<file path="config.mk">
export PLATFORM = ihp-sg13g2
export DESIGN_NAME = alu_result_stage_flat
export DESIGN_NICKNAME = d
export VERILOG_FILES = /design/src/rtl/alu_result_stage_if.sv /design/src/rtl/alu_result_stage.sv /design/src/flat_wrapper.sv
export SDC_FILE = /design/constraint.sdc
export NUM_CORES = 1
export LEC_CHECK = 0
export BUFFER_PORTS_ARGS = -buffer_cell sg13g2_buf_2
export CORE_UTILIZATION = 45
export CTS_CLUSTER_DIAMETER = 120
export DETAILED_ROUTE_END_ITERATION = 12
export GPL_TIMING_DRIVEN = 0
export PLACE_DENSITY = 0.68
export SLEW_MARGIN = 5
export SYNTH_ARGS = -nofsm -noshare
export SYNTH_HDL_FRONTEND = slang
export SYNTH_SLANG_ARGS = --single-unit
</file>
<file path="constraint.sdc">
create_clock -name clk -period 1.18 [get_ports clk]
set_clock_uncertainty 0.2 [all_clocks]
set_input_delay 0.059 -clock clk [delete_from_list [all_inputs] [get_ports clk]]
set_output_delay 0.059 -clock clk [all_outputs]
set_load 0.05 [all_outputs]
</file>
<file path="src/rtl/alu_result_stage_if.sv">
// Handshake bundle between the Alu, the result stage and writeback.
// The stage uses the slave view; the Alu/writeback side uses master.
interface alu_result_stage_if #(
   parameter int WORD_WIDTH    = 32,
   parameter int REG_IDX_WIDTH = 4,
   parameter int FLAGS_WIDTH   = 4
);
   logic                     in_valid;
   logic                     in_ready;
   logic [WORD_WIDTH-1:0]    in_result;
   logic [FLAGS_WIDTH-1:0]   in_flags;
   logic                     in_update_flags;
   logic                     in_write_reg;
   logic [REG_IDX_WIDTH-1:0] in_dest_reg;
   logic [FLAGS_WIDTH-1:0]   cur_flags;
   logic                     out_valid;
   logic                     out_ready;
   logic [WORD_WIDTH-1:0]    out_result;
   logic                     out_write_reg;
   logic [REG_IDX_WIDTH-1:0] out_dest_reg;

   modport slave (
      input  in_valid,
      input  in_result,
      input  in_flags,
      input  in_update_flags,
      input  in_write_reg,
      input  in_dest_reg,
      input  out_ready,
      output in_ready,
      output cur_flags,
      output out_valid,
      output out_result,
      output out_write_reg,
      output out_dest_reg
   );

   modport master (
      output in_valid,
      output in_result,
      output in_flags,
      output in_update_flags,
      output in_write_reg,
      output in_dest_reg,
      output out_ready,
      input  in_ready,
      input  cur_flags,
      input  out_valid,
      input  out_result,
      input  out_write_reg,
      input  out_dest_reg
   );
endinterface

</file>
<file path="src/rtl/alu_result_stage.sv">
// Alu result stage: 2-entry main/skid buffer with valid/ready on both
// sides, plus the architectural N,V,Z,C flags register fed back to the Alu.
module alu_result_stage #(
   parameter int WORD_WIDTH    = 32,
   parameter int REG_IDX_WIDTH = 4,
   parameter int FLAGS_WIDTH   = 4
) (
   input logic clk,
   input logic rst,
   input logic flush,
   alu_result_stage_if.slave bus
);
   localparam int BEAT_W = WORD_WIDTH + REG_IDX_WIDTH + 1;

   logic              main_valid_q, main_valid_d;
   logic              skid_valid_q, skid_valid_d;
   logic [BEAT_W-1:0] main_beat_q, main_beat_d;
   logic [BEAT_W-1:0] skid_beat_q, skid_beat_d;
   logic [FLAGS_WIDTH-1:0] flags_q, flags_d;
   logic [BEAT_W-1:0] in_beat;
   logic              in_ready;
   logic              out_valid;
   logic              accept;
   logic              drain;

   assign in_beat = {bus.in_write_reg, bus.in_dest_reg, bus.in_result};

   // in_ready depends only on registered skid state, never on out_ready
   assign in_ready  = !skid_valid_q && !rst && !flush;
   assign out_valid = main_valid_q && !rst;
   assign accept    = bus.in_valid && in_ready;
   assign drain     = out_valid && bus.out_ready;

   assign bus.in_ready  = in_ready;
   assign bus.out_valid = out_valid;
   assign bus.cur_flags = rst ? '0 : flags_q;
   assign {bus.out_write_reg, bus.out_dest_reg, bus.out_result} =
      out_valid ? main_beat_q : '0;

   always_comb begin
      main_valid_d = main_valid_q;
      skid_valid_d = skid_valid_q;
      main_beat_d  = main_beat_q;
      skid_beat_d  = skid_beat_q;
      flags_d      = flags_q;
      if (accept && bus.in_update_flags) begin
         flags_d = bus.in_flags;
      end
      if (flush) begin
         main_valid_d = 1'b0;
         skid_valid_d = 1'b0;
      end else if (!main_valid_q) begin
         if (accept) begin
            main_valid_d = 1'b1;
            main_beat_d  = in_beat;
         end
      end else if (!skid_valid_q) begin
         if (drain && accept) begin
            main_beat_d = in_beat;
         end else if (drain) begin
            main_valid_d = 1'b0;
         end else if (accept) begin
            skid_valid_d = 1'b1;
            skid_beat_d  = in_beat;
         end
      end else if (drain) begin
         main_beat_d  = skid_beat_q;
         skid_valid_d = 1'b0;
      end
   end

   always_ff @(posedge clk) begin
      if (rst) begin
         main_valid_q <= 1'b0;
         skid_valid_q <= 1'b0;
         main_beat_q  <= '0;
         skid_beat_q  <= '0;
         flags_q      <= '0;
      end else begin
         main_valid_q <= main_valid_d;
         skid_valid_q <= skid_valid_d;
         main_beat_q  <= main_beat_d;
         skid_beat_q  <= skid_beat_d;
         flags_q      <= flags_d;
      end
   end
endmodule

</file>
<file path="src/flat_wrapper.sv">
// flat-port wrapper written by rule: the top's interface ports become plain ports
module alu_result_stage_flat 
#(
   parameter int WORD_WIDTH    = 32,
   parameter int REG_IDX_WIDTH = 4,
   parameter int FLAGS_WIDTH   = 4
)
  (clk, rst, flush, bus_in_valid, bus_in_result, bus_in_flags, bus_in_update_flags, bus_in_write_reg, bus_in_dest_reg, bus_out_ready, bus_in_ready, bus_cur_flags, bus_out_valid, bus_out_result, bus_out_write_reg, bus_out_dest_reg);
  alu_result_stage_if #(.WORD_WIDTH(WORD_WIDTH), .REG_IDX_WIDTH(REG_IDX_WIDTH), .FLAGS_WIDTH(FLAGS_WIDTH)) bus_i ();
  input logic clk;
  input logic rst;
  input logic flush;
  input wire logic [$bits(bus_i.in_valid)-1:0] bus_in_valid;
  input wire logic [$bits(bus_i.in_result)-1:0] bus_in_result;
  input wire logic [$bits(bus_i.in_flags)-1:0] bus_in_flags;
  input wire logic [$bits(bus_i.in_update_flags)-1:0] bus_in_update_flags;
  input wire logic [$bits(bus_i.in_write_reg)-1:0] bus_in_write_reg;
  input wire logic [$bits(bus_i.in_dest_reg)-1:0] bus_in_dest_reg;
  input wire logic [$bits(bus_i.out_ready)-1:0] bus_out_ready;
  output wire logic [$bits(bus_i.in_ready)-1:0] bus_in_ready;
  output wire logic [$bits(bus_i.cur_flags)-1:0] bus_cur_flags;
  output wire logic [$bits(bus_i.out_valid)-1:0] bus_out_valid;
  output wire logic [$bits(bus_i.out_result)-1:0] bus_out_result;
  output wire logic [$bits(bus_i.out_write_reg)-1:0] bus_out_write_reg;
  output wire logic [$bits(bus_i.out_dest_reg)-1:0] bus_out_dest_reg;
  assign bus_i.in_valid = bus_in_valid;
  assign bus_i.in_result = bus_in_result;
  assign bus_i.in_flags = bus_in_flags;
  assign bus_i.in_update_flags = bus_in_update_flags;
  assign bus_i.in_write_reg = bus_in_write_reg;
  assign bus_i.in_dest_reg = bus_in_dest_reg;
  assign bus_i.out_ready = bus_out_ready;
  assign bus_in_ready = bus_i.in_ready;
  assign bus_cur_flags = bus_i.cur_flags;
  assign bus_out_valid = bus_i.out_valid;
  assign bus_out_result = bus_i.out_result;
  assign bus_out_write_reg = bus_i.out_write_reg;
  assign bus_out_dest_reg = bus_i.out_dest_reg;
  alu_result_stage #(.WORD_WIDTH(WORD_WIDTH), .REG_IDX_WIDTH(REG_IDX_WIDTH), .FLAGS_WIDTH(FLAGS_WIDTH)) u_core (.clk(clk), .rst(rst), .flush(flush), .bus(bus_i));
endmodule
</file>
Word level (Yosys, flattened, before mapping). Index checks and enable logic that the tools add are counted.

Equal/unequal tests: 2. Muxes and demuxes: 15. Bitwise operators: 4. Reductions and logical operators: 14.

Operators with widths (number): 37-bit two-way mux (6); 1-bit two-way mux (8); 1-bit logical AND (7); 3-bit inequality test (second input constant) (2); 6-bit AND reduction (1); 4-bit two-way mux (1); 1-bit NOT (4); 4-bit AND reduction (1); 1-bit zero test (3); 2-bit nonzero test (1); 2-bit OR reduction (1).

Flip-flop bits (word level): 80. Bits of input ports: 47. Output and inout bits: 43. Logic and storage cells: 40.

Logic depth before layout (Yosys ltp). Gate-level depths: netlist of run 1.

Depth in word-level cells: 8. Depth in mapped cells: 6. Mapped depth without buffers: 4.

Least setup slack after synthesis of run 1. No wires, ideal clock.

Path kind: register to output. Start point: register u_core.main_valid_q. End point: output port bus_out_result[22]. Arrival: 0.896 ns. Setup slack: 0.025 ns. Stages on the path, launching flop included: 4. Path buffers: 1. Path through: dfrbpq_1 nor2b_1 buf_1 and2_1.

Cells in the longest elaborated chain, start to end: 2.

Ends and longest elaborated chain: from (decl) (line alu_result_stage.sv:15) `logic main_valid_q, main_valid_d;`; from (signal assigned) (line alu_result_stage.sv:80) `main_valid_q <= main_valid_d;`; 1-bit logical AND (line alu_result_stage.sv:30) `assign out_valid = main_valid_q && !rst;`; via bus_out_valid (line flat_wrapper.sv:22) `output wire logic [$bits(bus_i.out_valid)-1:0] bus_out_valid;`; 37-bit two-way mux (line alu_result_stage.sv:38) `out_valid ? main_beat_q : '0;`; to (decl) (line flat_wrapper.sv:23) `output wire logic [$bits(bus_i.out_result)-1:0] bus_out_result;`.

The timed path passes the listed nets, and every way through them passes these cells.

Worst setup path after layout of run 1.
Start point: register u_core.main_valid_q. End point: register u_core.skid_beat_q[11].

Cells in the longest elaborated chain, start to end: 5. Elaborated cells on any way between the ends: 6. Classes of those cells: bitwise: 2; reduce/logical: 4.

Ends and longest elaborated chain: 1-bit logical AND (line alu_result_stage.sv:30); 1-bit logical AND (line alu_result_stage.sv:32) `assign drain = out_valid && bus.out_ready;`; 1-bit logical AND (line alu_result_stage.sv:58) `if (drain && accept) begin`; 1-bit NOT (no line); 6-bit AND reduction (no line) (*); to (signal assigned) (line alu_result_stage.sv:83) `skid_beat_q <= skid_beat_d;`; to (decl) (line alu_result_stage.sv:18) `logic [BEAT_W-1:0] skid_beat_q, skid_beat_d;`.

Every way passes the cells marked *; elsewhere a longest branch is shown, timed or not. A chain may end at the register's enable or synchronous reset.

==> summary.md, run 1 <==
| Metric | Value |
|---|---|
| Result of the run | complete, but fails checks |
| Violated checks | fanout limit, setup timing |
| Max-fanout violation count | 1 |
| Multiplexer fraction of the synthesized cell area | 0.102 |
| Port-buffer cells | 89 |
| Cell Chain, Critical Path | buf_2 > buf_8 > nand2b_2 > buf_2 > nor3_2 > buf_8 > buf_8 > buf_8 > buf_8 > nand2_1 > a21oi_1 |
| Top cell type's share of synthesized area | 0.522 |
| Total routed wire length on the Metal2 layer | 9930 um |
| Routed via count divided by cell count | 5.19 |
| Period minus WS final | about 1.4 ns |
| Most common cell in the synthesized netlist | dfrbpq_1 |
| Synthesized-area fraction occupied by ao, oa, aoi and oai cells | 0.0491 |
| Clock tree from TritonCTS | built |
| Maximum vdd drop | 9540 uV |
| First-pass GRT wire length | 27300 um |
| Fmax | 694 MHz |
| Number of max-slew violations in the final report | 0 |
| Total gr overflow | 0 |
| Worst skew pair latency | 0.34 ns |
| Final net count | 789 |
| Fraction of final layout cells with drive strength greater than 1 | 0.357 |
| Combined buffer and inverter count along the critical path | 7 |
| Detailed-route wire length | 17800 um |
| Die height | roughly 160 um |
| Synthesis Warnings | 1 |
| Area share of xor/xnor cells in the synthesized design | 0 |
| Amount of wire on Metal3 after detailed routing | 7330 um |
| CTS root buf | buf_4 |
| Setup Viol. Count Final | 112 |
| Longest individual stage delay on the worst path | around 0.2 ns |
| Most used DFF post-synth | dfrbpq_1 |
| Level count of the clock H-tree | 4 |
| Overall die width | roughly 160 um |
| TritonRoute pass-1 iters | 4 |
| Pin count of the biggest net entering global routing | 17 |
| Maximum fanout count along the critical path | 8 |
| Class of the worst hold path | input pin to register |
| Number of cell rows | 33 |
| Number of I/O pins | 90 |
| Tcrit/Tclk final | 1.22 |
| Critical Path AT | 1.44 ns |
| Total cell area at the placement stage | between 9000 and 10000 um2 |
| Area of the die | 26900 um2 |
| Cts bufs inserted | 17 |
| Detailed Route Iter0 Violations | 156 |
| Floorplan core area | 16000 um2 |
| Signed area change from the synthesized netlist to the final layout | 66.8% |
| Overall via count from detail_route | 3843 |
| Type of the worst setup path | register to register |
| Dominant combinational cell family by area after synthesis | simple AND/OR/NAND/NOR gates |
| Maximum buffer depth of the clock tree | 2 |
| Cell occurring most often along the worst timing path | buf_8 |
| Initial antenna violation count | 0 |
| Hold Slack | 0.0186 ns |
| Netlist Area Pre-Place | 7500 um2 |
| Dominant cell type by area after synthesis | dfrbpq_1 |
| Setup crit start kind | register |
| Number of maximum-capacitance violations | 0 |
| CP endpoint kind | register |
| Pin slew with the least headroom to its limit | between 0.2 and 0.25 ns |
| Sequential cell area | 3920 um2 |
| Slew headroom | 0.917 |
| Commonest cells in the netlist | 80 x dfrbpq_1, 76 x nand2_1, 75 x nor2_1, 42 x mux2_1, 38 x a21oi_1 |
| Finished Core Util | 0.780 |
| GRT Overall Usage | 0.0916 |
| Final antenna-violating net count | 0 |
| Hpwl dp | between 10000 and 15000 um |
| Area occupied by multi-input gates | ~3400 um2 |
| DR WL/cell | around 24 um |
| Leakage | 368 nW |
| Gate Count Post-Synth | 441 |
| Effective utilization at floorplan | 0.468 |
| Top Family by Delay on Critical Path | buffers and inverters |
| Worst setup slack after layout | -0.260 ns |
| Cells taking the most area after synthesis | dfrbpq_1 52%, mux2_1 10%, nand2_1 7.4%, nor2_1 7.3%, a21oi_1 4.6% |
| Sequential fraction of the synthesis area | 0.522 |
| Post-synthesis area per instance | 17.0 um2 |
| Unrepaired setup endpoints after global routing | yes |
| Post-synthesis simple-gate area fraction | 0.260 |
| Number of inserted filler cells in the final layout | 599 |
| Clock sink count | 80 |
| Clock input transition at the sequential cells of the worst setup and hold paths | 0.03 ns |
| Metal4 Wirelength | ~500 um |
| Number of tapcells | 0 |
| Routability congestion estimate from global placement | 0.538 |
| Register bit count reported by yosys | 80 |
| Final hold vios | 0 |
| Via count of the first global-routing pass | 4025 |
| Antenna cells | 0 |
| Post-route cell area | 12500 um2 |
| Drc violations | 0 |
| Required time at the endpoint of the critical path | 1.18 ns |
| Distinct cells, synth | 24 |
| Pwr Density | 488 nW/um2 |
| Crit-path slowest cell | dfrbpq_2 |
==> worst paths after layout <==
check                                             from                endpoint  slack, ns  cells after the start
worst max-delay path               u_core.main_valid_q  u_core.skid_beat_q[11]      -0.26                     11
worst min-delay path                               rst       u_core.flags_q[3]       0.02                      5
worst max register to register     u_core.main_valid_q  u_core.skid_beat_q[11]      -0.26                     11
worst min register to register  u_core.skid_beat_q[27]  u_core.skid_beat_q[27]       0.10                      2
==> routing by layer <==
metal   vias up  GRT usage  share of wire
Metal5        -          0              0
Metal2     1725      0.240           0.56
Metal4        0    0.00221          0.029
Metal3       81      0.136           0.41
Metal1     2037          -              -
==> power breakdown <==
| group | switching, mW | internal (mW) |
|---|---|---|
| Combinational | 0.261 | 0.348 |
| Sequential | 0.0243 | 3.76 |
| Clock | 0.694 | 1.02 |
==> logic make-up after synthesis <==
family | count (synthesis)
compound gates | 40
buf+inv | 35
flops | 80
mux | 42
other cells | 1
simple gates | 243
==> repair_timing <==
| item | in CTS | in global routing |
|---|---|---|
| endpoints found under the setup margin | 114 | 115 |
| endpoints found under the hold margin | 80 | 0 |
| hold buffers | 47 | 0 |
| setup buffers | 43 | 7 |
| gates resized for setup | 190 | 105 |
| pin swaps | 15 | 19 |
==> flip-flops by register name, summed over array words and instances (netlist names) <==
signal,flops
u_core.main_valid_q,1
u_core.skid_valid_q,1
u_core.skid_beat_q,37
u_core.flags_q,4
u_core.main_beat_q,37
==> per-stage QoR <==
stage | total power, mW | instances | worst slack [ns] | TNS, ns
2_1_floorplan | 4.02 | 520 | 0.0249 | 0
3_3_place_gp | 4.14 | 609 | -0.251 | -5.71
3_5_place_dp | 4.16 | 642 | -0.545 | -40.29
4_1_cts | 6.08 | 746 | -0.257 | -21.14
5_1_grt | 6.30 | 740 | -0.340 | -30.03
6_report | 6.11 | 740 | -0.260 | -21.35
==> layout make-up <==
type	instances	area share
tie	80	0.0464
inverter	2	0.00130
multi-input combinational	325	0.275
clock buffer	17	0.0313
buffer	31	0.0560
sequential	80	0.313
timing repair buffer	205	0.276
==> worst register-to-register path: cells and delay by family (launching register included) <==
family                 cells  stage delay, ns
buffers and inverters      7            0.58
and+or+nand+nor            3            0.24
DFF                        1            0.20
AOI/OAI and AO/OA          1            0.08
==> cells in the final DEF (no fill, tap or decap), types with 25 or more instances in the layout <==
cell and n:
tiehi 80, nor2_2 26, buf_8 83, dlygate4sd3_1 47, nor2_1 50, nor3_1 25, and2_1 32, buf_1 31
nand2_2 25, nand2_1 51, mux2_1 42, buf_2 65, dfrbpq_1 78
(Power assumes the default switching activity.)
==> run 2, diff against run 1 <==
REMOVE_ABC_BUFFERS = 1   (was unset)
==> run 2 against run 1 <==
The flow still finishes with violations (fanout limit, setup timing). Non-clock buffer count grew 10. Design area grew 7.9%. Critical path type is now register to primary output. Largest power group unchanged. Worst setup slack gained 0.035 ns. First-iteration DRC count grew 43%. Routed wire length grew 17%. Total power grew 2.3%.
==> summary.md, run 2 (synthesis gave the netlist of run 1 again) <==
| Metric | Value |
|---|---|
| Pin count of the biggest net entering global routing | 17 (unchanged) |
| Largest regs | u_core.main_beat_q x37, u_core.skid_beat_q x37, u_core.flags_q x4 (unchanged) |
| Detailed Route Iter0 Violations | 223 (was 156) |
| Port-buffer cells | 89 (unchanged) |
| Worst setup slack after layout | -0.225 ns (was -0.260 ns) |
| Fmax | 712 MHz (was 694 MHz) |
| Clock input transition at the sequential cells of the worst setup and hold paths | 0.03 ns (about the same) |
| Pin slew with the least headroom to its limit | 0.256 ns (was 0.209 ns) |
| Maximum vdd drop | 5530 uV (was 9540 uV) |
| Total cell area at the placement stage | 8770 um2 (was 9120 um2) |
| Result of the run | complete, but fails checks (unchanged) |
| Overall die width | 164 um (unchanged) |
| Overall via count from detail_route | 3973 (was 3843) |
| Initial antenna violation count | 0 (unchanged) |
| Setup Viol. Count Final | 112 (unchanged) |
| Antenna cells | 0 (unchanged) |
| Violated checks | fanout limit, setup timing (unchanged) |
| DR WL/cell | 27.8 um (was 24.0 um) |
| Setup crit start kind | register (unchanged) |
| Critical path origin | u_core.main_valid_q (unchanged) |
| Post-route cell area | 13500 um2 (was 12500 um2) |
| Total gr overflow | 0 (unchanged) |
| Longest individual stage delay on the worst path | 0.21 ns (was 0.20 ns) |
| Number of I/O pins | 90 (unchanged) |
| Maximum buffer depth of the clock tree | 2 (unchanged) |
| Pwr Density | 463 nW/um2 (was 488 nW/um2) |
| Critical Path AT | 1.15 ns (was 1.44 ns) |
| Final antenna-violating net count | 0 (unchanged) |
| Instance count along the most critical hold path | 7 (was 5) |
| Tcrit/Tclk final | 1.19 (was 1.22) |
| Clock sink count | 80 (unchanged) |
| Area of the die | 26900 um2 (unchanged) |
| Clock tree from TritonCTS | built (unchanged) |
| Cell Chain, Critical Path | nor2b_2 > buf_8 > buf_16 > buf_16 > and2_1 > buf_8 (was buf_2 > buf_8 > nand2b_2 > buf_2 > nor3_2 > buf_8 > buf_8 > buf_8 > buf_8 > nand2_1 > a21oi_1) |
| TritonRoute pass-1 iters | 4 (unchanged) |
| Detailed-route wire length | 20800 um (was 17800 um) |
| Max-fanout violation count | 1 (unchanged) |
| Type of the worst setup path | register to primary output (was register to register) |
| Hold Slack | 0.0450 ns (was 0.0186 ns) |
| CTS root buf | buf_4 (unchanged) |
| GRT Overall Usage | 0.0957 (was 0.0916) |
| First-pass GRT wire length | 28400 um (was 27300 um) |
| Slew headroom | 0.898 (was 0.917) |
| Final hold vios | 0 (unchanged) |
| Floorplan core area | 16000 um2 (unchanged) |
| Final net count | 799 (was 789) |
| Crit-path slowest cell | dfrbpq_2 (unchanged) |
| Number of cell rows | 33 (unchanged) |
| Hold Crit Start | bus_out_ready (was rst) |
| Commonest non-fill, non-tap cell in the layout | tiehi (was buf_8) |
| Routability congestion estimate from global placement | 0.495 (was 0.538) |
| Effective utilization at floorplan | 0.468 (unchanged) |
| Required time at the endpoint of the critical path | 0.92 ns (was 1.18 ns) |
| Number of max-slew violations in the final report | 0 (unchanged) |
| Drc violations | 0 (unchanged) |
| Total Power Consumption | 6.25 mW (was 6.11 mW) |
| Launching point of the worst reg2reg path | u_core.main_valid_q (unchanged) |
| Number of maximum-capacitance violations | 0 (unchanged) |
| Cts bufs inserted | 17 (unchanged) |
| Signed area change from the synthesized netlist to the final layout | 80.0% (was 66.8%) |
| Via count of the first global-routing pass | 4029 (was 4025) |
| Most frequent cells in the layout | 80 x tiehi, 78 x dfrbpq_1, 74 x buf_8 (was 83 x buf_8, 80 x tiehi, 78 x dfrbpq_1) |
| CP endpoint kind | primary output (was register) |
| Maximum fanout count along the critical path | 8 (unchanged) |
| Unrepaired setup endpoints after global routing | yes (unchanged) |
| Routed via count divided by cell count | 5.30 (was 5.19) |
| Worst skew pair latency | 0.34 ns (about the same) |
| Hpwl dp | 12200 um (was 11600 um) |
| Number of tapcells | 0 (unchanged) |
| TNS Setup | -17.71 ns (was -21.35 ns) |
| Die height | 164 um (unchanged) |
| Dpl ws | -1.21 ns (was -0.545 ns) |
| Level count of the clock H-tree | 4 (unchanged) |
| Fraction of final layout cells with drive strength greater than 1 | 0.463 (was 0.357) |
| Period minus WS final | 1.41 ns (was 1.44 ns) |
| Leakage | 330 nW (was 368 nW) |
| Number of cells traversed by the worst register-to-register path | 10 (was 11) |
| Class of the worst hold path | input pin to register (unchanged) |
-- run 2: cell count changes in the layout (fill, tap and decap cells not counted), sizes merged --
| cell | delta |
|---|---|
| dlygate4sd2 | +1 |
| buf | -6 |
| dlygate4sd3 | +15 |
-- run 2: final cells by class --
class	count	area, um2
sequential	80	3920
inverter	2	10.9
timing repair buffer	246	4760
clock buffer	17	392
multi-input combinational	325	3840
fill	527	2540
tie	80	581
-- run 2: path summary, 6_finish.rpt --
check / end / slack [ns]
setup / recovery: bus_out_result[26] / -0.23
hold / removal: u_core.skid_beat_q[10] / 0.04
hold reg to reg: u_core.skid_beat_q[17] / 0.09
setup reg to reg: u_core.skid_beat_q[28] / -0.18
-- run 2: power breakdown --
part | switching [mW] | internal [mW]
logic | 0.298 | 0.398
registers | 0.0274 | 3.76
clock network | 0.748 | 1.02
-- run 2: metal layers --
metal | vias to the layer above | wire length, um | GRT usage
Metal5 | - | 7 | 0
Metal1 | 2047 | - | -
Metal4 | 2 | 255 | 0
Metal3 | 65 | 8380 | 0.147
Metal2 | 1859 | 12200 | 0.246
-- run 2: through the flow --
| step | cells | util |
|---|---|---|
| floorplan | 487 | - |
| CTS | 728 | 0.754 |
| global route | 750 | 0.842 |
| finish | 750 | 0.842 |
| detailed placement | 628 | 0.547 |
| global placement | 576 | 0.523 |
-- run 2: critical path, delay by kind of cell, from the launching register on --
kind,cells,cell delay (ns)
DFF,1,0.21
buffers and inverters,4,0.35
and+or+nand+nor,2,0.24
-- run 2: timing repair --
item                                   4_1_cts  5_1_grt
setup endpoints to repair                  121      113
gates cloned                                 0        0
setup buffers                               25       26
resized for setup                          251      181
hold buffers                                62        2
pin swaps                                   20       86
endpoints found under the hold margin       80        1
==> run 3, diff against run 2 <==
==> constraint.sdc (replaced) <==
create_clock -name clk -period 1.18 [get_ports clk]
set_clock_uncertainty 0.2 [all_clocks]
set_input_delay 0.177 -clock clk [delete_from_list [all_inputs] [get_ports clk]]
set_output_delay 0.177 -clock clk [all_outputs]
set_load 0.05 [all_outputs]
==> run 3 against run 2 <==
The flow still finishes with violations (fanout limit, setup timing). Routed wire length shrank 1.3%. Critical path depth is the same. Count of clock-buffer cells in the layout is the same. Combinational power grew 2%. Clock power is essentially flat. Sequential cell count is the same. Global-route usage shrank 0.052 points. Largest cell class unchanged.
==> summary.md, run 3 (synthesis gave the netlist of run 1 again) <==
| Metric | Value |
|---|---|
| Result of the run | complete, but fails checks (unchanged) |
| Violated checks | fanout limit, setup timing (unchanged) |
| Antenna cells | 0 (unchanged) |
| Cts bufs inserted | 17 (unchanged) |
| TritonRoute pass-1 iters | 4 (unchanged) |
| Critical Path AT | 1.12 ns (was 1.15 ns) |
| Fraction of final layout cells with drive strength greater than 1 | 0.505 (was 0.463) |
| CP endpoint kind | primary output (unchanged) |
| Final net count | 792 (was 799) |
| Total gr overflow | 0 (unchanged) |
| Type of the worst setup path | register to primary output (unchanged) |
| Die height | 164 um (unchanged) |
| Final std cells w/o fill | 743 (was 750) |
| Pin count of the biggest net entering global routing | 17 (unchanged) |
| Instance count along the most critical hold path | 5 (was 7) |
| Max-fanout violation count | 1 (unchanged) |
| Detailed Route Iter0 Violations | 263 (was 223) |
| Largest regs | u_core.main_beat_q x37, u_core.skid_beat_q x37, u_core.flags_q x4 (unchanged) |
| Via count of the first global-routing pass | 4063 (was 4029) |
| Placed cell count | 628 (unchanged) |
| Leakage | 335 nW (was 330 nW) |
| Number of inserted filler cells in the final layout | 472 (was 527) |
| CTS root buf | buf_4 (unchanged) |
| Crit-path slowest cell | dfrbpq_2 (unchanged) |
| Signed area change from the synthesized netlist to the final layout | 82.1% (was 80.0%) |
| Area occupied by multi-input gates | 3940 um2 (was 3840 um2) |
| Drc violations | 0 (unchanged) |
| Overall die width | 164 um (unchanged) |
| Number of I/O pins | 90 (unchanged) |
| Pwr Density | 457 nW/um2 (was 463 nW/um2) |
| Detailed-route wire length | 20600 um (was 20800 um) |
| Area of the die | 26900 um2 (unchanged) |
| Sequential cell area | 3930 um2 (was 3920 um2) |
| Number of tapcells | 0 (unchanged) |
| Initial antenna violation count | 0 (unchanged) |
| Cell Chain, Critical Path | nor2b_2 > buf_8 > buf_16 > buf_16 > and2_1 > buf_8 (unchanged) |
| Clock tree from TritonCTS | built (unchanged) |
| Maximum vdd drop | 6900 uV (was 5530 uV) |
| Pin slew with the least headroom to its limit | 0.278 ns (was 0.256 ns) |
| Worst setup slack after layout | -0.318 ns (was -0.225 ns) |
| Period minus WS final | 1.50 ns (was 1.41 ns) |
| Unrepaired setup endpoints after global routing | yes (unchanged) |
| Maximum fanout count along the critical path | 8 (unchanged) |
| Most frequent cells in the layout | 80 x buf_8, 80 x tiehi, 76 x dfrbpq_1 (was 80 x tiehi, 78 x dfrbpq_1, 74 x buf_8) |
| Maximum buffer depth of the clock tree | 2 (unchanged) |
| Worst skew pair latency | 0.33 ns (was 0.34 ns) |
| Number of max-slew violations in the final report | 0 (unchanged) |
| Top Family by Delay on Critical Path | buffers and inverters (unchanged) |
| Setup slack on the worst flop-to-flop path | -0.26 ns (was -0.18 ns) |
| Level count of the clock H-tree | 4 (unchanged) |
| Port-buffer cells | 89 (unchanged) |
| Crit path depth | 6 (unchanged) |
| Effective utilization at floorplan | 0.468 (unchanged) |
| Setup Viol. Count Final | 112 (unchanged) |
| Overall via count from detail_route | 3963 (was 3973) |
| Longest individual stage delay on the worst path | 0.19 ns (was 0.21 ns) |
| Combined buffer and inverter count along the critical path | 4 (unchanged) |
| Dpl ws | -1.33 ns (was -1.21 ns) |
| DR WL/cell | 27.7 um (was 27.8 um) |
| Number of cell rows | 33 (unchanged) |
| First-pass GRT wire length | 28400 um (about the same) |
| GRT Overall Usage | 0.0951 (was 0.0957) |
| Final antenna-violating net count | 0 (unchanged) |
| Required time at the endpoint of the critical path | 0.80 ns (was 0.92 ns) |
| Fmax | 668 MHz (was 712 MHz) |
| Final hold vios | 0 (unchanged) |
| Routed via count divided by cell count | 5.33 (was 5.30) |
| Clock sink count | 80 (unchanged) |
| Tcrit/Tclk final | 1.27 (was 1.19) |
| Routability congestion estimate from global placement | 0.495 (unchanged) |
| Hpwl dp | 12200 um (unchanged) |
| Number of cells traversed by the worst register-to-register path | 12 (was 10) |
| Setup crit start kind | register (unchanged) |
| Floorplan core area | 16000 um2 (unchanged) |
| Number of maximum-capacitance violations | 0 (unchanged) |
| Clock input transition at the sequential cells of the worst setup and hold paths | 0.04 ns (was 0.03 ns) |
| Slew headroom | 0.889 (was 0.898) |
| Class of the worst hold path | input pin to register (unchanged) |
[run 3: cell types whose count changed in the layout (fill, tap and decap cells not counted), moves of 6 or more]
cell and delta:
nor3_2 +6, buf_8 +6, buf_2 -6, dlygate4sd3_1 -12, nor3_1 -6, nor2_1 -12
nor2_2 +12
[run 3: report_power, final]
group	internal [mW]	switching (mW)	total, mW
sequential	3.76	0.0303	3.79
clock	1.02	0.725	1.75
combinational	0.406	0.305	0.711
[run 3: metrics by stage]
step | power [mW] | setup TNS, ns | utilization | area (um2) | hold slack, ns
CTS | 6.09 | -22.92 | 0.752 | 12100 | 0.00534
detailed placement | 4.14 | -128.90 | 0.547 | 8770 | 0.0891
global route | 6.43 | -33.76 | 0.852 | 13700 | 0.0427
finish | 6.25 | -25.87 | 0.852 | 13700 | 0.0672
global placement | 4.11 | -193.25 | 0.523 | 8400 | 0.0855
floorplan | 3.98 | -59.93 | - | 7590 | 0.0297
[run 3: tightest hold or removal path, stage by stage]
cell and delay [ns]:
buf_2 0.06, or2_1 0.10, buf_2 0.10, buf_1 0.07, a21oi_1 0.04
[run 3: repair_timing]
action,in CTS,in global routing
setup endpoints to repair,123,121
hold buffers,50,0
pin swaps,29,86
resized for setup,272,209
setup buffers,33,23
hold endpoints to repair,80,0
[run 3: area by class of cell]
class                           instances  area share
Clock buffer                           17      0.0287
Inverter                                2    0.000796
Multi-Input combinational cell        325       0.288
Sequential cell                        80       0.287
Tie cell                               80      0.0425
Timing Repair Buffer                  239       0.353
[run 3: layer usage]
layer   up-vias  global-route usage  wire [um]
Metal1     2041                   -          -
Metal2     1851               0.244      12000
Metal3       71               0.146       8160
Metal4        0             0.00119        401
Metal5        -                   0          0
[run 3: worst paths after layout]
path	from	endpoint
hold reg to reg	u_core.skid_beat_q[12]	u_core.skid_beat_q[12]
hold / removal	flush	u_core.main_valid_q
setup reg to reg	u_core.main_valid_q	u_core.skid_beat_q[13]
setup / recovery	u_core.main_valid_q	bus_out_result[28]
